**src/rtl/cla_seq_adder_32bit_pkg.sv**
```systemverilog
// Shared constants for the multi-cycle carry-lookahead adder: default geometry
// and FSM state encodings.
package cla_seq_adder_32bit_pkg;

    localparam int WIDTH_DEF  = 32;
    localparam int SLICE_DEF  = 4;
    localparam int NSLICE_DEF = WIDTH_DEF / SLICE_DEF;

    localparam logic [1:0] ST_IDLE = 2'd0;
    localparam logic [1:0] ST_RUN  = 2'd1;
    localparam logic [1:0] ST_DONE = 2'd2;

    // Slice-index width; kept at least 1 so a single-slice build still elaborates.
    function automatic int idx_width(input int nslice);
        return (nslice > 1) ? $clog2(nslice) : 1;
    endfunction

endpackage

```
**src/rtl/cla_seq_adder_32bit_slice.sv**
```systemverilog
// Combinational carry-lookahead slice: generate/propagate per bit, carries
// resolved inside the slice, carry vector exposed for overflow detection.
module cla_slice_4bit #(
    parameter int N = 4
) (
    input  logic [N-1:0] a,
    input  logic [N-1:0] b,
    input  logic         cin,
    output logic [N-1:0] sum,
    output logic [N-1:0] c
);

    logic [N-1:0] g;
    logic [N-1:0] p;

    genvar gi;
    generate
        for (gi = 0; gi < N; gi++) begin : g_gp
            assign g[gi] = a[gi] & b[gi];
            assign p[gi] = a[gi] | b[gi];
        end
    endgenerate

    // Walking a local carry avoids a combinational self-loop on c.
    always_comb begin
        logic cc;
        cc  = cin;
        sum = '0;
        c   = '0;
        for (int i = 0; i < N; i++) begin
            sum[i] = a[i] ^ b[i] ^ cc;
            cc     = g[i] | (p[i] & cc);
            c[i]   = cc;
        end
    end

endmodule

```
**src/rtl/cla_seq_adder_32bit.sv**
```systemverilog
// Multi-cycle WIDTH-bit adder resolving one SLICE-bit lookahead slice per clock,
// LSB first, with the inter-slice carry held in a register.
module cla_seq_adder_32bit
    import cla_seq_adder_32bit_pkg::*;
#(
    parameter int WIDTH = WIDTH_DEF,
    parameter int SLICE = SLICE_DEF
) (
    input  logic             clk,
    input  logic             rst,
    input  logic             start,
    input  logic [WIDTH-1:0] a,
    input  logic [WIDTH-1:0] b,
    input  logic             carry_in,
    output logic             busy,
    output logic             done,
    output logic [WIDTH-1:0] sum,
    output logic             carry_out,
    output logic             overflow
);

    localparam int NSLICE = WIDTH / SLICE;
    localparam int IDXW   = idx_width(NSLICE);

    logic [1:0]       state_q, state_d;
    logic [IDXW-1:0]  idx_q, idx_d;
    logic [WIDTH-1:0] a_q, a_d;
    logic [WIDTH-1:0] b_q, b_d;
    logic             carry_q, carry_d;
    logic [WIDTH-1:0] acc_q, acc_d;
    logic [WIDTH-1:0] sum_q, sum_d;
    logic             cout_q, cout_d;
    logic             ovf_q, ovf_d;

    logic [SLICE-1:0] a_sl [NSLICE];
    logic [SLICE-1:0] b_sl [NSLICE];
    logic [SLICE-1:0] slice_sum;
    logic [SLICE-1:0] slice_c;

    genvar gi;
    generate
        for (gi = 0; gi < NSLICE; gi++) begin : g_split
            assign a_sl[gi] = a_q[gi*SLICE +: SLICE];
            assign b_sl[gi] = b_q[gi*SLICE +: SLICE];
        end
    endgenerate

    cla_slice_4bit #(
        .N(SLICE)
    ) u_slice (
        .a   (a_sl[idx_q]),
        .b   (b_sl[idx_q]),
        .cin (carry_q),
        .sum (slice_sum),
        .c   (slice_c)
    );

    always_comb begin
        state_d = state_q;
        idx_d   = idx_q;
        a_d     = a_q;
        b_d     = b_q;
        carry_d = carry_q;
        acc_d   = acc_q;
        sum_d   = sum_q;
        cout_d  = cout_q;
        ovf_d   = ovf_q;
        case (state_q)
            ST_RUN: begin
                for (int i = 0; i < NSLICE; i++) begin
                    if (idx_q == IDXW'(i)) begin
                        acc_d[i*SLICE +: SLICE] = slice_sum;
                    end
                end
                carry_d = slice_c[SLICE-1];
                idx_d   = idx_q + IDXW'(1);
                if (idx_q == IDXW'(NSLICE - 1)) begin
                    // Carry into the MSB is the second-to-last carry of the top slice.
                    sum_d   = acc_d;
                    cout_d  = slice_c[SLICE-1];
                    ovf_d   = slice_c[SLICE-1] ^ slice_c[SLICE-2];
                    idx_d   = '0;
                    state_d = ST_DONE;
                end
            end
            default: begin
                // IDLE and DONE both accept a new operation, giving back-to-back issue.
                if (start) begin
                    a_d     = a;
                    b_d     = b;
                    carry_d = carry_in;
                    idx_d   = '0;
                    state_d = ST_RUN;
                end else begin
                    state_d = ST_IDLE;
                end
            end
        endcase
    end

    always_ff @(posedge clk) begin
        if (rst) begin
            state_q <= ST_IDLE;
            idx_q   <= '0;
            a_q     <= '0;
            b_q     <= '0;
            carry_q <= 1'b0;
            acc_q   <= '0;
            sum_q   <= '0;
            cout_q  <= 1'b0;
            ovf_q   <= 1'b0;
        end else begin
            state_q <= state_d;
            idx_q   <= idx_d;
            a_q     <= a_d;
            b_q     <= b_d;
            carry_q <= carry_d;
            acc_q   <= acc_d;
            sum_q   <= sum_d;
            cout_q  <= cout_d;
            ovf_q   <= ovf_d;
        end
    end

    assign busy      = (state_q == ST_RUN);
    assign done      = (state_q == ST_DONE);
    assign sum       = sum_q;
    assign carry_out = cout_q;
    assign overflow  = ovf_q;

endmodule

```
**config.mk**
```make
export PLATFORM = asap7
export DESIGN_NAME = cla_seq_adder_32bit
export DESIGN_NICKNAME = d
export VERILOG_FILES = /design/src/rtl/cla_seq_adder_32bit_pkg.sv /design/src/rtl/cla_seq_adder_32bit_slice.sv /design/src/rtl/cla_seq_adder_32bit.sv
export SDC_FILE = /design/constraint.sdc
export NUM_CORES = 1
export LEC_CHECK = 0
export BUFFER_PORTS_ARGS = -buffer_cell BUFx4_ASAP7_75t_R
export CAP_MARGIN = 20
export CELL_PAD_IN_SITES_DETAIL_PLACEMENT = 1
export CELL_PAD_IN_SITES_GLOBAL_PLACEMENT = 2
export CORE_AREA = 1.5 1.5 18.5 18.7
export CORNER = BC
export CTS_CLUSTER_DIAMETER = 5
export DETAILED_ROUTE_END_ITERATION = 16
export DIE_AREA = 0 0 20 20.2
export HOLD_SLACK_MARGIN = 3.0
export MAX_ROUTING_LAYER = M5
export PLACE_DENSITY_LB_ADDON = 0.05
export SYNTH_ARGS = -nofsm -noshare
export SYNTH_HDL_FRONTEND = slang
export SYNTH_SLANG_ARGS = --single-unit
```
**constraint.sdc**
```tcl
# times in ps, capacitances in fF
create_clock -name clk -period 600 [get_ports clk]
set_clock_uncertainty 10 [all_clocks]
set_input_delay 30 -clock clk [delete_from_list [all_inputs] [get_ports clk]]
set_output_delay 30 -clock clk [all_outputs]
set_load 1 [all_outputs]
```
==> results of run 1 <==
flip-flops by register name (all words and copies together), names as in the netlist:
| signal | count |
|---|---|
| a_q | 32 |
| carry_out | 1 |
| acc_q | 28 |
| overflow | 1 |
| state_q | 2 |
| idx_q | 3 |
| sum | 32 |
| b_q | 32 |
| carry_q | 1 |
stage by stage:
step | instance area (um2) | instances | worst slack, ps | power [mW] | hold slack (ps)
final | 113 | 999 | 149 | 0.870 | 5.44
after global routing | 113 | 999 | 133 | 0.893 | 3.10
after CTS | 112 | 989 | 157 | 0.874 | 3.01
after detailed placement | 95.4 | 805 | 152 | 0.478 | 25.2
after global placement | 95.2 | 804 | 164 | 0.478 | 25.0
after floorplan | 85.2 | 628 | 251 | 0.452 | 24.0
kinds of logic after synthesis:
kind of cell	Yosys count	synth area share, %
flip-flops	132	45.2
buffers and inverters	131	9.38
adder cells (fa/ha/maj)	4	0.959
AND/OR/NAND/NOR	183	19.7
XOR/XNOR	1	0.188
AO/OA/AOI/OAI	177	24.6
layout make-up:
type                    count  share of cell area [%]
clock buffers              23                    4.20
clock inverters             8                   0.646
inverters                  72                    2.82
multi-input cells         365                    34.3
flip-flops and latches    132                    34.1
well taps                 126                    3.26
repair buffers            273                    20.6
how the worst min path moves through the flow:
| stage | slack, ps | startpoint | cells past startpoint | to |
|---|---|---|---|---|
| after floorplan | 24 | sum[0] | 1 | sum[0] |
| after global placement | 25 | sum[5] | 1 | sum[5] |
| after detailed placement | 25 | sum[10] | 1 | sum[10] |
| after CTS | 3 | a[3] | 4 | a_q[3] |
| after global routing | 3 | a[1] | 4 | a_q[1] |
| final | 5 | a[1] | 4 | a_q[1] |
timing repair:
item / in CTS / in global routing
setup buffers: 0 / 0
endpoints found under the hold margin: 91 / 10
hold buffers: 153 / 10
setup endpoints to repair: 0 / 0
power groups by stage:
| stage | clock, mW | sequential (mW) | combinational, mW |
|---|---|---|---|
| final | 0.378 | 0.364 | 0.127 |
| after global routing | 0.394 | 0.365 | 0.134 |
| after CTS | 0.383 | 0.365 | 0.126 |
| after detailed placement | 0 | 0.375 | 0.103 |
| after global placement | 0 | 0.375 | 0.103 |
| after floorplan | 0 | 0.371 | 0.0804 |
per-layer routing:
layer / vias up / share of wire, % / track usage (%)
M1: 2643 / - / -
M2: 3477 / 42 / 14.3
M3: 228 / 49 / 13.7
M4: 78 / 5.1 / 2.12
M5: 0 / 4.1 / 2.16
M6: 0 / 0 / -
M7: - / 0 / -
critical path, cell delays in order (launching register included):
cell and delay (ps):
DFFHQNx1 66, BUFx6f 33, INVx1 37, NAND2x1 27, OA222x2 33, AO22x1 20, FAx1 18, FAx1 26
FAx1 113, NAND2x1 34, AOI21x1 12
layout by cell type (no fill, tap or decap), drive strengths merged:
master  count
DFFHQN    132
OA211     127
XOR2        1
INV        80
NOR2        2
AOI21      11
AO21        9
AND2        6
AND3        1
OR2         2
OAI21      13
AND4        1
AOI22       4
OA21        1
AO22        4
NAND2     126
OR3        15
FA          4
OAI22       1
BUF       296
OR5        14
AOI211      2
OA222       5
OR4        16
==> impl_metrics.py, run 1 <==
metrics = {
    "global_routing": {
        "grt_pass1_wl_mm": 3.43,
        "grt_max_degree": 57,
        "overflow": 0,
        "grt_pass1_vias": 6468,
        "grtUsageTotal_pct": 8.65,
    },
    "worst_setup_path": {
        "criticalPathCategory": "reg -> reg",
        "crit-reg2reg-capture": "sum[30]",
        "crit_fanout": 46,
        "critPathLaunch": "idx_q[1]",
        "endpoint": "sum[30]",
        "r2r-start": "idx_q[1]",
        "cp.required_ps": 647,
        "r2r_cells": 10,
        "worstPathArrival_ps": 497,
        "end_kind": "flip-flop",
        "reg2reg_slack_ps": 149,
        "critPathLaunchType": "flip-flop",
    },
    "timing": {
        "finalSetupViolations": 0,
        "fmaxAchievable_mhz": 2220,
        "period_share_pct": 75.1,
        "period_needed_ps": 451,
        "maxSlewViolCount": 0,
        "relSlewSlack_pct": 44.6,
        "hold_viol_final": 0,
        "worst_pin_slew_ps": 177,
        "tns_ps": 0,
        "rsz0062_at_grt": "no",
    },
    "detailed_routing": {
        "dr.pass1.iters": 4,
        "wl_m2_um": 906,
        "routed-wl-m3_mm": 1.07,
        "drc_errors": 0,
        "routedWlPerCell_um": 2.18,
        "ant_nets": 0,
        "vias": 6426,
        "wl_m4_um": 111,
        "totalWireLength_mm": 2.18,
        "drt-initial-drc-count": 177,
        "viasPerCell": 6.43,
    },
    "floorplan": {
        "die_h_um": 20.2,
        "core_area_um2": 288,
        "initial_utilization_pct": 29.5,
        "rows": 63,
        "die_w_um": 20,
        "die-area_um2": 404,
        "num_io_pins": 104,
    },
    "cts": {
        "cts_tree": "built",
        "clkSinkCount": 132,
        "path_clk_slew_ps": 13,
        "h-tree-depth": 4,
        "insertion_delay_ps": 64,
        "post_cts_resized": 0,
        "cts_root_buf": "BUFx4",
        "numCtsBuffers": 17,
        "clock_path_buffers": 2,
    },
    "layout": {
        "fin_util_pct": 39.1,
        "seqCellArea_um2": 38.5,
        "drive_gt1_share_pct": 51.5,
        "multi_input_area_um2": 38.7,
        "nFillCells": 1741,
        "syn_to_final_growth_pct": 32.4,
        "layout.nets": 933,
        "n_antenna_cell": 0,
    },
    "power_and_ir_drop": {
        "switching_share_pct": 25.1,
        "switchingPower_mw": 0.219,
        "p_comb_share_pct": 14.6,
        "ir_drop_mv": 2.01,
        "power_density_nw_per_um2": 7710,
        "internal-power_mw": 0.651,
        "seqPwrFrac_pct": 41.9,
        "p_clk_share_pct": 43.5,
        "power.leakage_nw": 71.6,
    },
    "synth": {
        "yosysSeqAreaShare_pct": 45.2,
        "synth-seq-cells": 132,
        "synthFlopType": "DFFHQNx1",
        "async_flop_share_pct": 0,
        "synth_cells": 628,
        "ys_types": 28,
        "synth_area_um2": 85.2,
        "avgSynthCellArea_um2": 0.136,
        "yosysMostFrequentCell": "DFFHQNx1",
        "yosysTopAreaCell": "DFFHQNx1",
        "synth.area.top_cells": "DFFHQNx1, OA211x2, NAND2x1",
        "ys_top_cells_by_count": "DFFHQNx1, OA211x2, NAND2x1",
        "synth_top_area_share_pct": 45.2,
        "syn_nets": 700,
        "synth_warnings": 1,
    },
    "place": {
        "place.gp.congestion": 0.580,
        "dp_hpwl_mm": 1.48,
        "port_buffers": 103,
    },
    "job": {
        "cap_violations": 0,
    },
    "outcome": {
        "status": "finished clean",
    },
    "worst_hold_path": {
        "hold_class": "in -> reg",
    },
}
No activity file was read; power rests on OpenSTA's default activity.
==> run 2, diff against run 1 <==
==> constraint.sdc (replaced) <==
# times in ps, capacitances in fF
create_clock -name clk -period 460 [get_ports clk]
set_clock_uncertainty 10 [all_clocks]
set_input_delay 23 -clock clk [delete_from_list [all_inputs] [get_ports clk]]
set_output_delay 23 -clock clk [all_outputs]
set_load 1 [all_outputs]
==> run 2 against run 1 <==
Compared with the run above:
- via count rose by 3.8%
- worst hold slack got worse by 0.27 ps
- register-to-register slack got worse by 83 ps
- routed wire length rose by 2.2%
- core utilization rose by 1.3 points
- largest power group unchanged
- global-route usage rose by 0.060 points
- fmax rose by 14%
- cell count rose by 3.9%
==> impl_metrics.py, run 2 (synthesis gave the netlist of run 1 again) <==
metrics = {
    "global_routing": {
        "grtUsagem3_pct": 13.7,
        "busiest_layer": "M2",
        "grt_util_m2_pct": 14.8,
        "grt_pass1_wl_mm": 3.47,
        "grt_max_degree": 60,
        "grtUsageTotal_pct": 8.71,
        "overflow": 0,
        "m4_usage_pct": 1.74,
        "grt_pass1_vias": 6702,
    },
    "timing": {
        "period_needed_ps": 394,
        "worst_pin_slew_ps": 183,
        "fmaxAchievable_mhz": 2540,
        "hold_viol_final": 0,
        "worst_hold_slack_ps": 5.17,
        "tns_ps": 0,
        "maxSlewViolCount": 0,
        "rsz0062_at_grt": "no",
        "relSlewSlack_pct": 42.7,
        "finalSetupViolations": 0,
        "period_share_pct": 85.7,
    },
    "detailed_routing": {
        "totalWireLength_mm": 2.23,
        "dr.pass1.iters": 4,
        "drc_errors": 0,
        "routedWlPerCell_um": 2.15,
        "vias": 6669,
        "ant_nets": 0,
        "drt-initial-drc-count": 138,
        "viasPerCell": 6.42,
    },
    "floorplan": {
        "initial_utilization_pct": 29.5,
        "die_h_um": 20.2,
        "die-area_um2": 404,
        "rows": 63,
        "num_io_pins": 104,
        "core_area_um2": 288,
        "die_w_um": 20,
    },
    "layout": {
        "drive_gt1_share_pct": 53.6,
        "layout_commonest_cell": "BUFx2",
        "fin_util_pct": 40.4,
        "fin_area_um2": 117,
        "final_cell_mix": "BUFx2, DFFHQNx1, OA211x2, NAND2x1, BUFx4",
        "syn_to_final_growth_pct": 36.9,
        "layout.nets": 971,
        "instances_no_fill": 1038,
        "n_antenna_cell": 0,
    },
    "worst_setup_path": {
        "end_kind": "flip-flop",
        "crit_slowest_cell": "FAx1",
        "crit-reg2reg-capture": "acc_q[23]",
        "critPathLaunchType": "flip-flop",
        "r2r-start": "idx_q[0]",
        "r2r_cells": 11,
        "endpoint": "acc_q[23]",
        "crit_fanout": 25,
        "criticalPathCategory": "reg -> reg",
        "crit_top_cell": "FAx1",
        "path_cells": "BUFx3 > INVx1 > NAND2x1 > OA211x2 > AO22x1 > FAx1 > FAx1 > FAx1 > FAx1 > INVx1 > OA211x2",
        "cp.required_ps": 502,
        "critPathLaunch": "idx_q[0]",
        "worstPathArrival_ps": 437,
        "reg2reg_slack_ps": 66,
        "slowest_delay_ps": 60,
    },
    "place": {
        "place.gp.congestion": 0.575,
        "port_buffers": 103,
        "dp_hpwl_mm": 1.47,
        "placed_cell_area_um2": 95.5,
        "placed_cells": 807,
    },
    "cts": {
        "cts_setup_buffers": 0,
        "clock_path_buffers": 2,
        "cts_tree": "built",
        "insertion_delay_ps": 63,
        "cts_root_buf": "BUFx4",
        "numCtsBuffers": 17,
        "clkSinkCount": 132,
        "path_clk_slew_ps": 12,
        "h-tree-depth": 4,
    },
    "outcome": {
        "status": "finished clean",
    },
    "power_and_ir_drop": {
        "power.leakage_nw": 74.7,
        "ir_drop_mv": 2.65,
        "power_density_nw_per_um2": 10700,
    },
    "worst_hold_path": {
        "hold_class": "in -> reg",
    },
    "job": {
        "cap_violations": 0,
    },
}
[run 2: cell count changes in the layout (fill, tap and decap cells not counted)]
cell    delta
BUFx24     +3
INVx3      -1
BUFx2     +37
BUFx3      +3
BUFx4f     -1
INVx5      -1
INVx6      -1
[run 2: routing by layer]
| metal | wire [um] | share of wire [%] |
|---|---|---|
| M6 | 0 | 0 |
| M2 | 941 | 42 |
| M5 | 83 | 3.7 |
| M4 | 101 | 4.5 |
| M7 | 0 | 0 |
| M3 | 1100 | 49 |
[run 2: worst min-delay path by stage]
stage	from	endpoint	slack [ps]	cells past startpoint
after global placement	sum[11]	sum[11]	25	1
after global routing	start	state_q[0]	4	4
after floorplan	sum[0]	sum[0]	24	1
final	start	carry_q	5	5
after detailed placement	sum[5]	sum[5]	25	1
after CTS	a[29]	a_q[29]	-25	2
[run 2: layout make-up]
| class | count | area, um2 |
|---|---|---|
| fillers | 1806 | 172 |
| multi-input cells | 365 | 38.7 |
| flip-flops and latches | 132 | 38.5 |
| repair buffers | 311 | 25.9 |
| clock buffers | 27 | 6.24 |
| well taps | 126 | 3.67 |
| inverters | 72 | 3.18 |
| clock inverters | 5 | 0.437 |
[run 2: metrics by stage]
step           worst slack (ps)  total power [mW]
5_1_grt                    41.7              1.27
3_5_place_dp               56.9             0.623
4_1_cts                    59.1              1.24
6_report                   65.7              1.24
3_3_place_gp               65.6             0.623
2_1_floorplan               111             0.589
[run 2: where the power goes]
part / total [mW] / switching, mW / internal (mW)
combinational: 0.177 / 0.0774 / 0.0995
sequential: 0.475 / 0.0170 / 0.458
clock: 0.591 / 0.198 / 0.393
total: 1.24 / 0.292 / 0.951
[run 2: timing repair]
item                      in CTS  in global routing
gates resized for setup        0                  0
hold endpoints to repair      91                 34
hold buffers                 171                 28
[run 2: worst max-delay path: cells and delay by family, from the launching register on]
family / cells / cell delay, ps
compound gates: 3 / 77
fa+ha+maj: 4 / 137
flops: 1 / 40
simple gates: 1 / 38
buf+inv: 3 / 78
